$ cat src/rtl/ring_mon_pkg.sv
// Shared types and constants for the ring/Johnson sequence monitor.
package ring_mon_pkg;

  typedef enum logic {
    ACQ    = 1'b0,
    LOCKED = 1'b1
  } state_e;

  localparam logic MODE_RING    = 1'b0;
  localparam logic MODE_JOHNSON = 1'b1;

  // Wide enough for any LOCK_CNT in 1..15.
  localparam int GCNT_W = 4;

endpackage

$ cat src/rtl/ring_phase_dec.sv
// Combinational legality check and phase decode of one ring or Johnson counter sample.
module ring_phase_dec
  import ring_mon_pkg::*;
#(
  parameter  int N  = 4,
  localparam int PW = $clog2(2 * N)
) (
  input  logic [N-1:0]  q,
  input  logic          mode,
  output logic          legal,
  output logic [PW-1:0] phase
);

  logic [PW-1:0] ones;
  logic [PW-1:0] idx;
  logic [PW:0]   jn_back;
  logic          seen_edge;
  logic          multi_edge;

  always_comb begin
    ones       = '0;
    idx        = '0;
    seen_edge  = 1'b0;
    multi_edge = 1'b0;
    for (int i = 0; i < N; i++) begin
      ones = ones + {{(PW-1){1'b0}}, q[i]};
      if (q[i]) idx = PW'(i);
    end
    // A legal Johnson word has at most one 0/1 boundary between adjacent bits.
    for (int i = 0; i < N - 1; i++) begin
      if (q[i] != q[i+1]) begin
        if (seen_edge) multi_edge = 1'b1;
        seen_edge = 1'b1;
      end
    end
    jn_back = (PW+1)'(2 * N) - {1'b0, ones};
    if (mode == MODE_JOHNSON) begin
      legal = !multi_edge;
      phase = q[N-1] ? jn_back[PW-1:0] : ones;
    end else begin
      legal = (ones == PW'(1));
      phase = idx;
    end
  end

endmodule

$ cat src/rtl/ring_seq_monitor.sv
// Tracks an upstream ring/Johnson counter, declares lock, flags and counts sequence errors.
// Error counter is built only when RING_SEQ_MON_ERR_CNT_EN is defined; otherwise err_cnt reads 0.
module ring_seq_monitor
  import ring_mon_pkg::*;
#(
  parameter  int N        = 4,
  parameter  int LOCK_CNT = 3,
  parameter  int ERR_W    = 8,
  localparam int PW       = $clog2(2 * N)
) (
  input  logic              clk,
  input  logic              rst_n,
  input  logic              en,
  input  logic              mode,
  input  logic [N-1:0]      q,
  input  logic              clr_err,
  output logic [PW-1:0]     phase,
  output logic              phase_valid,
  output logic              locked,
  output logic              err_pulse,
  output logic [ERR_W-1:0]  err_cnt,
  output state_e            dbg_state,
  output logic [GCNT_W-1:0] dbg_gcnt
);

  // en is a sample strobe with no backpressure: every cycle en is high, q is consumed.
  state_e              state_q, state_d;
  logic [GCNT_W-1:0]   gcnt_q, gcnt_d;
  logic [PW-1:0]       exp_q, exp_d;
  logic [PW-1:0]       phase_q, phase_d;
  logic                phase_valid_q, phase_valid_d;
  logic                locked_q, locked_d;
  logic                err_pulse_q, err_pulse_d;
  logic                mode_prev_q, mode_prev_d;
  logic                err_event;
  logic                dec_legal;
  logic [PW-1:0]       dec_phase;
  logic [PW-1:0]       last_phase;
  logic [PW-1:0]       next_phase;

  ring_phase_dec #(.N(N)) u_dec (
    .q     (q),
    .mode  (mode),
    .legal (dec_legal),
    .phase (dec_phase)
  );

  always_comb begin
    state_d       = state_q;
    gcnt_d        = gcnt_q;
    exp_d         = exp_q;
    phase_d       = phase_q;
    phase_valid_d = phase_valid_q;
    mode_prev_d   = mode;
    err_event     = 1'b0;
    last_phase    = (mode == MODE_JOHNSON) ? PW'(2 * N - 1) : PW'(N - 1);
    next_phase    = (dec_phase == last_phase) ? '0 : dec_phase + PW'(1);

    if (mode != mode_prev_q) begin
      state_d = ACQ;
      gcnt_d  = '0;
    end else if (en) begin
      phase_valid_d = dec_legal;
      if (dec_legal) phase_d = dec_phase;
      if (state_q == LOCKED) begin
        if (dec_legal && dec_phase == exp_q) begin
          exp_d = next_phase;
        end else begin
          // A legal but wrong sample already counts as the first good sample of reacquisition.
          err_event = 1'b1;
          state_d   = ACQ;
          gcnt_d    = dec_legal ? GCNT_W'(1) : '0;
          if (dec_legal) exp_d = next_phase;
        end
      end else begin
        if (!dec_legal) begin
          gcnt_d = '0;
        end else begin
          exp_d  = next_phase;
          gcnt_d = (gcnt_q == '0 || dec_phase == exp_q) ? gcnt_q + GCNT_W'(1) : GCNT_W'(1);
          if (gcnt_d >= GCNT_W'(LOCK_CNT)) state_d = LOCKED;
        end
      end
    end

    locked_d    = (state_d == LOCKED);
    err_pulse_d = err_event;
  end

  always_ff @(posedge clk) begin
    if (!rst_n) begin
      state_q       <= ACQ;
      gcnt_q        <= '0;
      exp_q         <= '0;
      phase_q       <= '0;
      phase_valid_q <= 1'b0;
      locked_q      <= 1'b0;
      err_pulse_q   <= 1'b0;
      // Track mode through reset so the first cycle after reset is not seen as a mode change.
      mode_prev_q   <= mode;
    end else begin
      state_q       <= state_d;
      gcnt_q        <= gcnt_d;
      exp_q         <= exp_d;
      phase_q       <= phase_d;
      phase_valid_q <= phase_valid_d;
      locked_q      <= locked_d;
      err_pulse_q   <= err_pulse_d;
      mode_prev_q   <= mode_prev_d;
    end
  end

`ifdef RING_SEQ_MON_ERR_CNT_EN
  logic [ERR_W-1:0] err_cnt_q, err_cnt_d;

  always_comb begin
    err_cnt_d = err_cnt_q;
    if (err_event) begin
      if (clr_err)          err_cnt_d = ERR_W'(1);
      else if (!(&err_cnt_q)) err_cnt_d = err_cnt_q + ERR_W'(1);
    end else if (clr_err) begin
      err_cnt_d = '0;
    end
  end

  always_ff @(posedge clk) begin
    if (!rst_n) err_cnt_q <= '0;
    else        err_cnt_q <= err_cnt_d;
  end

  assign err_cnt = err_cnt_q;
`else
  logic unused_clr_err;
  assign unused_clr_err = clr_err;
  assign err_cnt        = '0;
`endif

  assign phase       = phase_q;
  assign phase_valid = phase_valid_q;
  assign locked      = locked_q;
  assign err_pulse   = err_pulse_q;
  assign dbg_state   = state_q;
  assign dbg_gcnt    = gcnt_q;

endmodule

$ cat config.mk
export PLATFORM = asap7
export DESIGN_NAME = ring_seq_monitor
export DESIGN_NICKNAME = d
export VERILOG_FILES = /design/src/rtl/ring_mon_pkg.sv /design/src/rtl/ring_phase_dec.sv /design/src/rtl/ring_seq_monitor.sv
export SDC_FILE = /design/constraint.sdc
export NUM_CORES = 1
export LEC_CHECK = 0
export BUFFER_PORTS_ARGS = -buffer_cell BUFx2_ASAP7_75t_R
export CAP_MARGIN = 20
export CORE_MARGIN = 3
export CORE_UTILIZATION = 30
export CORNER = BC
export CTS_CLUSTER_SIZE = 30
export DETAILED_ROUTE_END_ITERATION = 6
export GPL_TIMING_DRIVEN = 0
export PLACE_DENSITY_LB_ADDON = 0.3
export RECOVER_POWER = 100
export SYNTH_ARGS = -nofsm -noshare
export SYNTH_HDL_FRONTEND = slang
export SYNTH_SLANG_ARGS = --single-unit
$ cat constraint.sdc
# times in ps, capacitances in fF
create_clock -name clk -period 180 [get_ports clk]
set_input_delay 0 -clock clk [delete_from_list [all_inputs] [get_ports clk]]
set_output_delay 0 -clock clk [all_outputs]
set_load 1 [all_outputs]
# Yosys cells after proc, flatten, opt, wreduce, memory -nomap -nowiden
# Index checks and enable logic that the tools add are counted.
[op_classes]
n_addsub = 6
mul = 0
div_mod_pow = 0
n_lt_le_gt_ge = 1
eq_ne = 8
shift = 0
muxes = 27
bitwise_logic = 4
reduce_logical = 9
[ops]
columns = ["cell", "count"]
rows = [
  ["$mux 3", 9],
  ["$mux 4", 4],
  ["$mux 1", 14],
  ["$add 3x1->3", 2],
  ["$eq 3x3->1", 2],
  ["$add 4x1->4 const B", 1],
  ["$ge 4x2->1 const B", 1],
  ["$logic_not 4->1", 1],
  ["$ne 1x1->1", 4],
  ["$not 1->1", 4],
  ["$reduce_and 2->1", 2],
  ["$reduce_or 4->1", 1],
  ["$add 3x1->3 const B", 1],
  ["$eq 3x1->1 const B", 1],
  ["$reduce_and 3->1", 1],
  ["$sub 1x3->3 const A", 1],
  ["$add 1x1->2", 1],
  ["$ne 2x2->1 const B", 1],
  ["$reduce_or 2->1", 1],
  ["$logic_and 1x1->1", 1],
  ["$logic_not 1->1", 1],
  ["$logic_or 1x1->1", 1],
]
[word_totals]
regBits = 14
latchBits = 0
ram_bits = 0
mem_bits_ro = 0
input_bits = 9
out_inout_bits = 19
wordCells = 62
memories = 0

# Depth between registers and ports, before layout
# Gate-level depths: netlist of run 1.
[depth]
word_depth = 13
mapped_depth = 9
depth_no_buf = 7

# Cells and area by module
# From an unflattened synthesis of run 1, not the netlist that was laid out.
[hier_totals]
cells_unflattened = 132
hier_area_um2 = 15.440
[by_module_without_submodules]
columns = ["mod", "n_inst", "cells_per_inst", "area_each_um2", "seq_area_each_um2"]
rows = [
  ["ring_seq_monitor", 1, 106, 12.816, 4.082],
  ["ring_phase_dec", 1, 26, 2.624, 0.000],
]

# Least setup slack after synthesis of run 1
# No wires, ideal clock.
[synth_path]
path_type = "input to register"
start = "in q[1]"
end = "reg gcnt_q[3] (netlist: dbg_gcnt[3])"
setup_ps = 10.1
arrival_ps = 182.0
t_required_ps = 169.9
setup_slack_ps = -12.1
path_stages = 9
n_path_buf = 2
path_cell_list = "BUFx6f > MAJx2 > AO32x1 > NOR2x1 > XNOR2x2 > OR4x1 > BUFx6f > OA31x2 > OA211x2"
[synth_between]
elab_chain_len = 11
elab_cells_between_ends = 28
classes_between = "add/sub (4); eq/ne (5); mux (15); reduce/logical (4)"
[synth_lines]
columns = ["item", "line_no", "source"]
rows = [
  ["start, declared", "ring_seq_monitor.sv:15", "input logic [N-1:0] q,"],
  ["$add 1x1->2 / $ne 1x1->1 (equally long branches)", "ring_phase_dec.sv:26, ring_phase_dec.sv:31", ""],
  ["$add 3x1->3 / $mux 1 (equally long branches)", "ring_phase_dec.sv:26, ring_phase_dec.sv:31", ""],
  ["$add 3x1->3 / $mux 1 (equally long branches)", "ring_phase_dec.sv:26, ring_phase_dec.sv:32", ""],
  ["$sub 1x3->3 / $mux 1 (equally long branches)", "ring_phase_dec.sv:36, ring_phase_dec.sv:31", ""],
  ["$mux 3 / $mux 1 (equally long branches)", "ring_phase_dec.sv:39, ring_phase_dec.sv:32", ""],
  ["$mux 3 / $mux 1 (equally long branches)", "ring_phase_dec.sv:37, ring_phase_dec.sv:31", ""],
  ["$eq 3x3->1 / $logic_not 1->1 (equally long branches)", "ring_seq_monitor.sv:66, ring_seq_monitor.sv:80, ring_phase_dec.sv:38", ""],
  ["$logic_or 1x1->1 / $mux 1 (equally long branches)", "ring_seq_monitor.sv:80, ring_phase_dec.sv:37", ""],
  ["$mux 4 / $logic_and 1x1->1 (equally long branches)", "ring_seq_monitor.sv:80, ring_seq_monitor.sv:66", ""],
  ["$mux 4 / $ne 2x2->1 (equally long branches)", "-", ""],
  ["$mux 4 / $reduce_and 2->1 (equally long branches)", "-", ""],
  ["end signal, assigned", "ring_seq_monitor.sv:103", "gcnt_q <= gcnt_d;"],
  ["end, declared", "ring_seq_monitor.sv:28", "logic [GCNT_W-1:0] gcnt_q, gcnt_d;"],
]
# Parallel ways exist; a longest one is shown, timed or not.
# A chain may end at the register's enable or synchronous reset.

# Worst setup path in the final report of run 1
[layout_path]
start = "in mode"
end = "reg gcnt_q[3] (netlist: dbg_gcnt[3])"
[layout_between]
elab_chain_len = 6
elab_cells_between_ends = 12
classes_between = "eq/ne (3); mux (5); reduce/logical (4)"
[layout_lines]
columns = ["item", "line_no", "source"]
rows = [
  ["start, declared", "ring_seq_monitor.sv:14", "input logic mode,"],
  ["$mux 3", "ring_phase_dec.sv:37", "if (mode == MODE_JOHNSON) begin"],
  ["$eq 3x3->1", "ring_seq_monitor.sv:66, ring_seq_monitor.sv:80", ""],
  ["$logic_or 1x1->1", "ring_seq_monitor.sv:80", "gcnt_d = (gcnt_q == '0 || dec_phase == exp_q) ? gcnt_q + GCNT_W'(1) : GCNT_W'(1);"],
  ["$mux 4", "ring_seq_monitor.sv:80", ""],
  ["$mux 4", "ring_seq_monitor.sv:76", "if (!dec_legal) begin"],
  ["$mux 4", "ring_seq_monitor.sv:65", "if (state_q == LOCKED) begin"],
]
# Parallel ways exist; a longest one is shown, timed or not.

==> results.json, run 1 <==
{
  "avgViaCountPerCell": 5.291,
  "final_util_pct": 39.34,
  "power_uw": 292.5,
  "drt_iter0_markers": 13,
  "crit_arrival_ps": 202,
  "num_rows": 26,
  "rrSetupSlack_ps": 20,
  "layout-drive-gt1-share_pct": 46.20,
  "critPathMaxFanout": 9,
  "multi_input_area_um2": 9.725,
  "crit_required_ps": 210,
  "timing_hold_violations_final": 0,
  "synth.area.top_cells": "DFFHQNx1 25%, OA21x2 7.0%, INVx1 5.2%",
  "synthArstFlopShare_pct": 0,
  "drt-pass1-iter-count": 3,
  "drc": 0,
  "syn_avg_cell_area_um2": 0.1168,
  "die_area_um2": 177.7,
  "hpwl_um": 282.5,
  "synth.largest_area_cell": "DFFHQNx1",
  "fin_area_um2": 20.14,
  "finalNetCount": 182,
  "yosysSeqAreaShare_pct": 25.32,
  "grt_overflow": 0,
  "final_common_cell": "BUFx2",
  "synth_ff_type": "DFFHQNx1",
  "grt_pass1_wl_um": 540,
  "yosysUniqueCellTypes": 30,
  "synth_seq_cells": 14,
  "netlist_area_um2": 16.13,
  "antenna_cells": 0,
  "setup_viol": 0,
  "worst_hold_path_type": "in -> reg",
  "period_needed_ps": 171.8,
  "die_h_um": 13.33,
  "cts-root-buf": "BUFx2",
  "max_cap_violations": 0,
  "postRouteAntennaNets": 0,
  "worstMarginPinSlew_ps": 37.74,
  "grt_use_m3_pct": 4.524,
  "endpoint": "dbg_gcnt[3]$_SDFFE_PP0P_",
  "reg2reg_from": "exp_q[2]$_SDFFE_PN0P_",
  "io_buffers": 15,
  "n_fill_cell": 279,
  "wl_per_cell_um": 1.511,
  "synthCells": 138,
  "final_cell_mix": "37 x BUFx2, 19 x INVx1, 14 x DFFHQNx1",
  "skew_ps": 1.817,
  "syn2layout_area_growth_pct": 24.87,
  "cts-buffers-inserted": 3,
  "r2r-end": "dbg_gcnt[3]$_SDFFE_PP0P_",
  "p_leak_uw": 0.01274,
  "busiest_layer": "M3",
  "cts_max_path_buffers": 2,
  "wl_um": 337,
  "cts.htree.levels": 1,
  "io_pins": 28,
  "peakVddDrop_v": 0.002522,
  "synth_largest_type_area_fraction_pct": 25.32,
  "gp_congestion": 0.5062,
  "cp-startpoint": "mode",
  "place_area_um2": 19.39,
  "period_share_pct": 95.44,
  "power.density_nw_per_um2": 14530,
  "seq_area_um2": 4.082,
  "rsz0062_at_grt": "no",
  "m2_usage_pct": 4.426,
  "slew_headroom_pct": 88.20,
  "grt_pass1_vias": 1174,
  "grt_max_degree": 10,
  "drv_slew": 0,
  "cts_tree": "built",
  "core_region_area_um2": 51.18,
  "worstSetupStartpointType": "input pin",
  "vias": 1180,
  "cts_sinks": 14,
  "grt_util_m4_pct": 1.086,
  "clkTransAtPathRegs_ps": 18,
  "endpoint_kind": "flip-flop",
  "fmax_ghz": 5.821,
  "yosysWarnings": 1,
  "status": "completed",
  "clk_latency_ps": 31,
  "cts_resized": 0,
  "critPathKind": "in -> reg",
  "worstRegToRegCells": 5,
  "die_x_um": 13.33,
  "initial_core_util_pct": 31.51,
  "gr-usage-all-layers_pct": 2.296
}
==> per-stage QoR <==
step | setup slack [ps] | TNS, ps | cells | hold slack (ps)
final | 8.206 | 0 | 223 | 2.203
after global routing | 5.569 | 0 | 223 | 1.665
after CTS | 9.934 | 0 | 223 | 1.913
after detailed placement | -30.06 | -217.7 | 212 | 3.577
after floorplan | -6.121 | -6.121 | 145 | -9.198
after global placement | -29.84 | -210.8 | 212 | 3.630
==> cell type report <==
| cell class | instances | share of cell area [%] |
|---|---|---|
| Sequential cell | 14 | 20.28 |
| Buffer | 16 | 8.617 |
| Inverter | 19 | 4.127 |
| Clock buffer | 3 | 1.086 |
| Multi-Input combinational cell | 88 | 48.30 |
| Tap cell | 52 | 7.531 |
| Tie cell | 8 | 1.738 |
| Timing Repair Buffer | 23 | 8.327 |
==> routing by layer <==
layer | share of wire [%] | up-vias | routed length (um)
M1 | - | 513 | -
M3 | 45 | 40 | 151
M7 | 0 | - | 0
M5 | 5.9 | 0 | 20
M4 | 9.5 | 19 | 32
M6 | 0 | 0 | 0
M2 | 39 | 608 | 132
==> cells in the mapped netlist (5+ instances only) <==
master and instances:
DFFHQNx1 14, AND3x1 6, NAND2x1 7, OA211x2 5, AO21x1 8, BUFx2 11
OAI21x1 7, XNOR2x2 5, OA21x2 11, INVx1 19, AND2x2 9, NOR2x1 8
==> how the worst min path moves through the flow <==
stage | slack (ps) | depth (start not counted) | end | start
after floorplan | -9 | 0 | mode_prev_q$_DFF_P_ | mode
after global placement | 4 | 1 | mode_prev_q$_DFF_P_ | mode
after detailed placement | 4 | 1 | mode_prev_q$_DFF_P_ | mode
after CTS | 2 | 4 | dbg_gcnt[2]$_SDFFE_PP0P_ | en
after global routing | 2 | 4 | dbg_gcnt[2]$_SDFFE_PP0P_ | en
final | 2 | 4 | dbg_gcnt[2]$_SDFFE_PP0P_ | en
==> flip-flops by register name (all words and copies together), names as in the netlist <==
register and count:
phase 3, dbg_gcnt 4, mode_prev_q 1, exp_q 3, err_pulse 1, phase_valid 1, locked 1
==> repair_timing <==
action                     4_1_cts  5_1_grt
hold buffers                     8        0
setup buffers                    0        0
hold endpoints to repair        11        0
setup endpoints to repair        0        0
==> cell families after synthesis <==
group / synth area share (%)
other: 0.2712
AOI/OAI and AO/OA: 28.93
xor gates and xnor gates: 7.052
and+or+nand+nor: 23.15
buffers and inverters: 14.47
adders and majority gates: 0.8137
DFF: 25.32
==> report_power, final <==
part / switching [uW] / internal (uW)
clock: 37.8 / 22.7
sequential: 2.49 / 123
combinational: 50.9 / 55.3
total: 91.1 / 201
==> worst max-delay path: stages <==
cell     delay [ps]
BUFx2            12
BUFx4f           17
AND2x2           19
AO32x1           23
NOR2x1           16
XNOR2x2          28
OR4x1            25
BUFx6f           17
OA31x2           19
OA211x2          22
(Power assumes the default switching activity.)
==> run 2: changes to the inputs <==
- CORE_MARGIN: 3 -> not set
==> results.json, run 2 (same netlist as run 1, synthesis figures left out) <==
{
  "status": "completed",
  "cts.htree.levels": 1,
  "die_x_um": 9.331,
  "period_share_pct": 94.85,
  "place_area_um2": 19.39,
  "worstPathCellList": "BUFx2 -> BUFx4f -> AND2x2 -> AO32x1 -> NOR2x1 -> XNOR2x2 -> OR4x1 -> BUFx6f -> OA31x2 -> OA211x2",
  "n_fill_cell": 298,
  "critPathSlowestCell": "XNOR2x2",
  "avgViaCountPerCell": 5.397,
  "rsz0062_at_grt": "no",
  "rrSetupSlack_ps": 19,
  "gr-usage-all-layers_pct": 4.248,
  "initial_core_util_pct": 31.51,
  "layout-drive-gt1-share_pct": 46.51,
  "cts-root-buf": "BUFx2",
  "power.density_nw_per_um2": 15280,
  "antenna_cells": 0,
  "critPathTopFamily": "compound AO/OA/AOI/OAI gates",
  "postRouteAntennaNets": 0,
  "period_needed_ps": 170.7,
  "cts_max_path_buffers": 2,
  "worstRegToRegCells": 5,
  "final_util_pct": 39.57,
  "die_h_um": 9.331,
  "grt_use_m3_pct": 8.686,
  "fin_cells": 224,
  "hold_end": "dbg_gcnt[2]$_SDFFE_PP0P_",
  "cts_sinks": 14,
  "largest_reg_flops": 4,
  "busiest_layer": "M2",
  "power_uw": 309.4,
  "p_int_uw": 214.4,
  "hpwl_um": 228.5,
  "slew_headroom_pct": 88.18,
  "wl_per_cell_um": 1.304,
  "critPathMaxFanout": 9,
  "core_region_area_um2": 51.18,
  "fin_area_um2": 20.25,
  "clkTransAtPathRegs_ps": 20,
  "fmax_ghz": 5.857,
  "io_buffers": 15,
  "drc": 0,
  "grt_util_m4_pct": 1.031,
  "drt_iter0_markers": 9,
  "netSwitchingFraction_pct": 30.72,
  "setup_viol": 0,
  "io_pins": 28,
  "skew_ps": 2.128,
  "holdWs_ps": 1.005,
  "wl_um": 292,
  "p_leak_uw": 0.01283,
  "cts_tree": "built",
  "endpoint_kind": "flip-flop",
  "drt-pass1-iter-count": 4,
  "min_from": "en",
  "gp_congestion": 0.5005,
  "crit_required_ps": 212,
  "clk_latency_ps": 32,
  "hold-path-cell-count": 4,
  "m2_usage_pct": 8.935,
  "p_switching_uw": 95.06,
  "final_common_cell": "BUFx2",
  "seqPwrFrac_pct": 40.6,
  "timing_hold_violations_final": 0,
  "worstMarginPinSlew_ps": 37.81,
  "crit_arrival_ps": 203,
  "grt_max_degree": 10,
  "grt_pass1_wl_um": 488,
  "dpl.cell_count": 212,
  "worstSetupStartpointType": "input pin",
  "num_rows": 26,
  "p_comb_share_pct": 34.3,
  "grt_pass1_vias": 1163,
  "reg2reg_from": "exp_q[2]$_SDFFE_PN0P_",
  "peakVddDrop_v": 0.002832,
  "drv_slew": 0,
  "p_clk_share_pct": 25.1,
  "final_cell_mix": "37 x BUFx2, 19 x INVx1, 14 x DFFHQNx1",
  "cts-buffers-inserted": 3,
  "worst_hold_path_type": "in -> reg",
  "critPathBufInv": 3,
  "max_stage_delay_ps": 28,
  "max_cap_violations": 0,
  "finalNetCount": 182,
  "syn2layout_area_growth_pct": 25.59,
  "vias": 1209,
  "die_area_um2": 87.07,
  "r2r-end": "dbg_gcnt[3]$_SDFFE_PP0P_",
  "grt_overflow": 0,
  "cts_resized": 0,
  "critPathKind": "in -> reg"
}
[run 2: changes by cell type in the layout (fill, tap and decap cells not counted), sizes merged]
cell  delta
BUF      +1
[run 2: final cells by class]
cell class | instances | area (um2) | area share [%]
buffer | 16 | 1.735 | 8.567
clock buffer | 4 | 0.3353 | 1.656
timing repair buffer | 23 | 1.677 | 8.279
tap | 52 | 1.516 | 7.487
sequential | 14 | 4.082 | 20.16
multi-input combinational | 88 | 9.725 | 48.02
inverter | 19 | 0.8311 | 4.104
tie | 8 | 0.3499 | 1.728
[run 2: routing by layer]
metal	wire length, um	vias to the layer above
M2	116	629
M4	17	17
M6	0	0
M7	0	-
M3	145	48
M1	-	513
M5	12	2
[run 2: repair_timing]
item | CTS | global route
endpoints found under the hold margin | 14 | 0
setup buffers | 0 | 0
hold buffers | 8 | 0
[run 2: how the worst max path moves through the flow]
| stage | from | end | slack (ps) | depth (start not counted) |
|---|---|---|---|---|
| after floorplan | q[0] | dbg_gcnt[3]$_SDFFE_PP0P_ | -6 | 9 |
| after global placement | mode | dbg_gcnt[3]$_SDFFE_PP0P_ | -30 | 10 |
| after detailed placement | mode | dbg_gcnt[3]$_SDFFE_PP0P_ | -30 | 10 |
| after CTS | mode | dbg_gcnt[3]$_SDFFE_PP0P_ | 12 | 10 |
| after global routing | mode | dbg_gcnt[3]$_SDFFE_PP0P_ | 6 | 10 |
| final | mode | dbg_gcnt[3]$_SDFFE_PP0P_ | 9 | 10 |
[run 2: metrics by stage]
stage               setup WS [ps]  TNS (ps)
detailed placement         -30.38    -219.5
floorplan                  -6.121    -6.121
global route                5.567         0
CTS                         11.89         0
finish                      9.270         0
global placement           -29.75    -204.2
[run 2: worst min-delay path, stage by stage]
cell	delay [ps]
BUFx2	11
BUFx6f	13
OA31x2	16
OAI21x1	6
[run 2: power by group through the flow]
stage / clock network [uW] / logic (uW) / registers [uW]
finish: 77.6 / 106 / 126
detailed placement: 0 / 103 / 130
CTS: 78.9 / 107 / 126
floorplan: 0 / 89.0 / 130
global placement: 0 / 102 / 130
global route: 83.2 / 111 / 126
==> run 3: changes to the inputs <==
- CELL_PAD_IN_SITES_DETAIL_PLACEMENT: not set -> 1
- CELL_PAD_IN_SITES_GLOBAL_PLACEMENT: not set -> 2
==> results.json, run 3 (same netlist as run 1, synthesis figures left out) <==
{
  "m2_length_um": 143,
  "dr_wl_m4_um": 16,
  "period_share_pct": 95.54,
  "peakVddDrop_v": 0.003187,
  "fmax_ghz": 5.815,
  "cts_setup_buffers": 0,
  "timing_hold_violations_final": 0,
  "drt_iter0_markers": 22,
  "cts_max_path_buffers": 2,
  "clk_latency_ps": 32,
  "drc": 0,
  "critPathKind": "in -> reg",
  "gp_congestion": 0.4821,
  "power.density_nw_per_um2": 15360,
  "rsz0062_at_grt": "no",
  "slew_headroom_pct": 87.81,
  "num_rows": 26,
  "avgViaCountPerCell": 5.308,
  "fin_area_um2": 20.31,
  "layout-drive-gt1-share_pct": 46.51,
  "die_x_um": 9.331,
  "io_pins": 28,
  "drt-pass1-iter-count": 2,
  "worst_hold_path_type": "in -> reg",
  "holdWs_ps": 0.8203,
  "grt_max_degree": 10,
  "final_util_pct": 39.69,
  "cts-buffers-inserted": 3,
  "grt_pass1_wl_um": 534,
  "skew_ps": 1.832,
  "status": "completed",
  "worstSetupStartpointType": "input pin",
  "grt_pass1_vias": 1206,
  "clkTransAtPathRegs_ps": 21,
  "cts_resized": 0,
  "critPathMaxFanout": 9,
  "drv_slew": 0,
  "largest_reg_flops": 4,
  "wl_um": 316,
  "power_uw": 312.0,
  "crit_arrival_ps": 196,
  "crit_required_ps": 205,
  "m3_wirelength_um": 144,
  "setup_viol": 0,
  "die_h_um": 9.331,
  "cts-root-buf": "BUFx2",
  "place_area_um2": 19.39,
  "initial_core_util_pct": 31.51,
  "antenna_cells": 0,
  "cts.htree.levels": 1,
  "finalNetCount": 182,
  "worstMarginPinSlew_ps": 39.00,
  "period_needed_ps": 172.0,
  "final_common_cell": "BUFx2",
  "hpwl_um": 253.9,
  "cts_sinks": 14,
  "gr-usage-all-layers_pct": 4.640,
  "p_leak_uw": 0.01292,
  "core_region_area_um2": 51.18,
  "die_area_um2": 87.07,
  "postRouteAntennaNets": 0,
  "endpoint_kind": "flip-flop",
  "final_cell_mix": "37 x BUFx2, 19 x INVx1, 14 x DFFHQNx1",
  "vias": 1189,
  "syn2layout_area_growth_pct": 25.95,
  "wl_per_cell_um": 1.411,
  "cts_tree": "built",
  "max_cap_violations": 0,
  "cts_hold_buf": 8,
  "io_buffers": 15,
  "grt_overflow": 0
}
[run 3: worst paths after layout]
kind	start	end	slack [ps]	cells after the start
hold / removal	en	dbg_gcnt[1]$_SDFFE_PP0P_	0.8	4
hold reg to reg	phase[0]$_SDFFE_PN0P_	phase[0]$_SDFFE_PN0P_	41	1
setup / recovery	mode	dbg_gcnt[3]$_SDFFE_PP0P_	8	10
setup reg to reg	exp_q[2]$_SDFFE_PN0P_	dbg_gcnt[3]$_SDFFE_PP0P_	18	5
[run 3: critical path, cell delays in order]
cell     delay (ps)
BUFx2            12
BUFx4f           17
INVx1            15
AND3x1           18
OR4x1            23
AO21x1           15
BUFx2            26
INVx1            21
OA31x2           27
OA211x2          20
[run 3: area by class of cell]
type,instances,area (um2)
well taps,52,1.516
inverters,19,0.8311
clock buffers,4,0.3353
fillers,346,30.87
multi-input cells,88,9.783
tie cells,8,0.3499
repair buffers,23,1.677
plain buffers,16,1.735
flip-flops and latches,14,4.082
[run 3: power by group]
part | leakage (uW) | switching (uW) | internal, uW
sequential | 0.00229 | 2.53 | 123
clock | 0.000217 | 43.1 | 35.9
combinational | 0.0104 | 51.6 | 55.7
[run 3: routing by layer]
metal	track usage (%)	share of wire [%]	vias up
M1	-	-	512
M2	10.87	45	628
M7	0	0	-
M3	8.614	46	39
M4	1.219	5.1	10
M5	1.909	3.8	0
M6	0	0	0
[run 3: stage by stage]
step           worst slack (ps)  instances  TNS [ps]
2_1_floorplan            -6.121        145    -6.121
3_3_place_gp             -32.00        212    -228.9
3_5_place_dp             -31.67        212    -231.7
4_1_cts                   9.260        224         0
5_1_grt                   3.089        224         0
6_report                  8.036        224         0
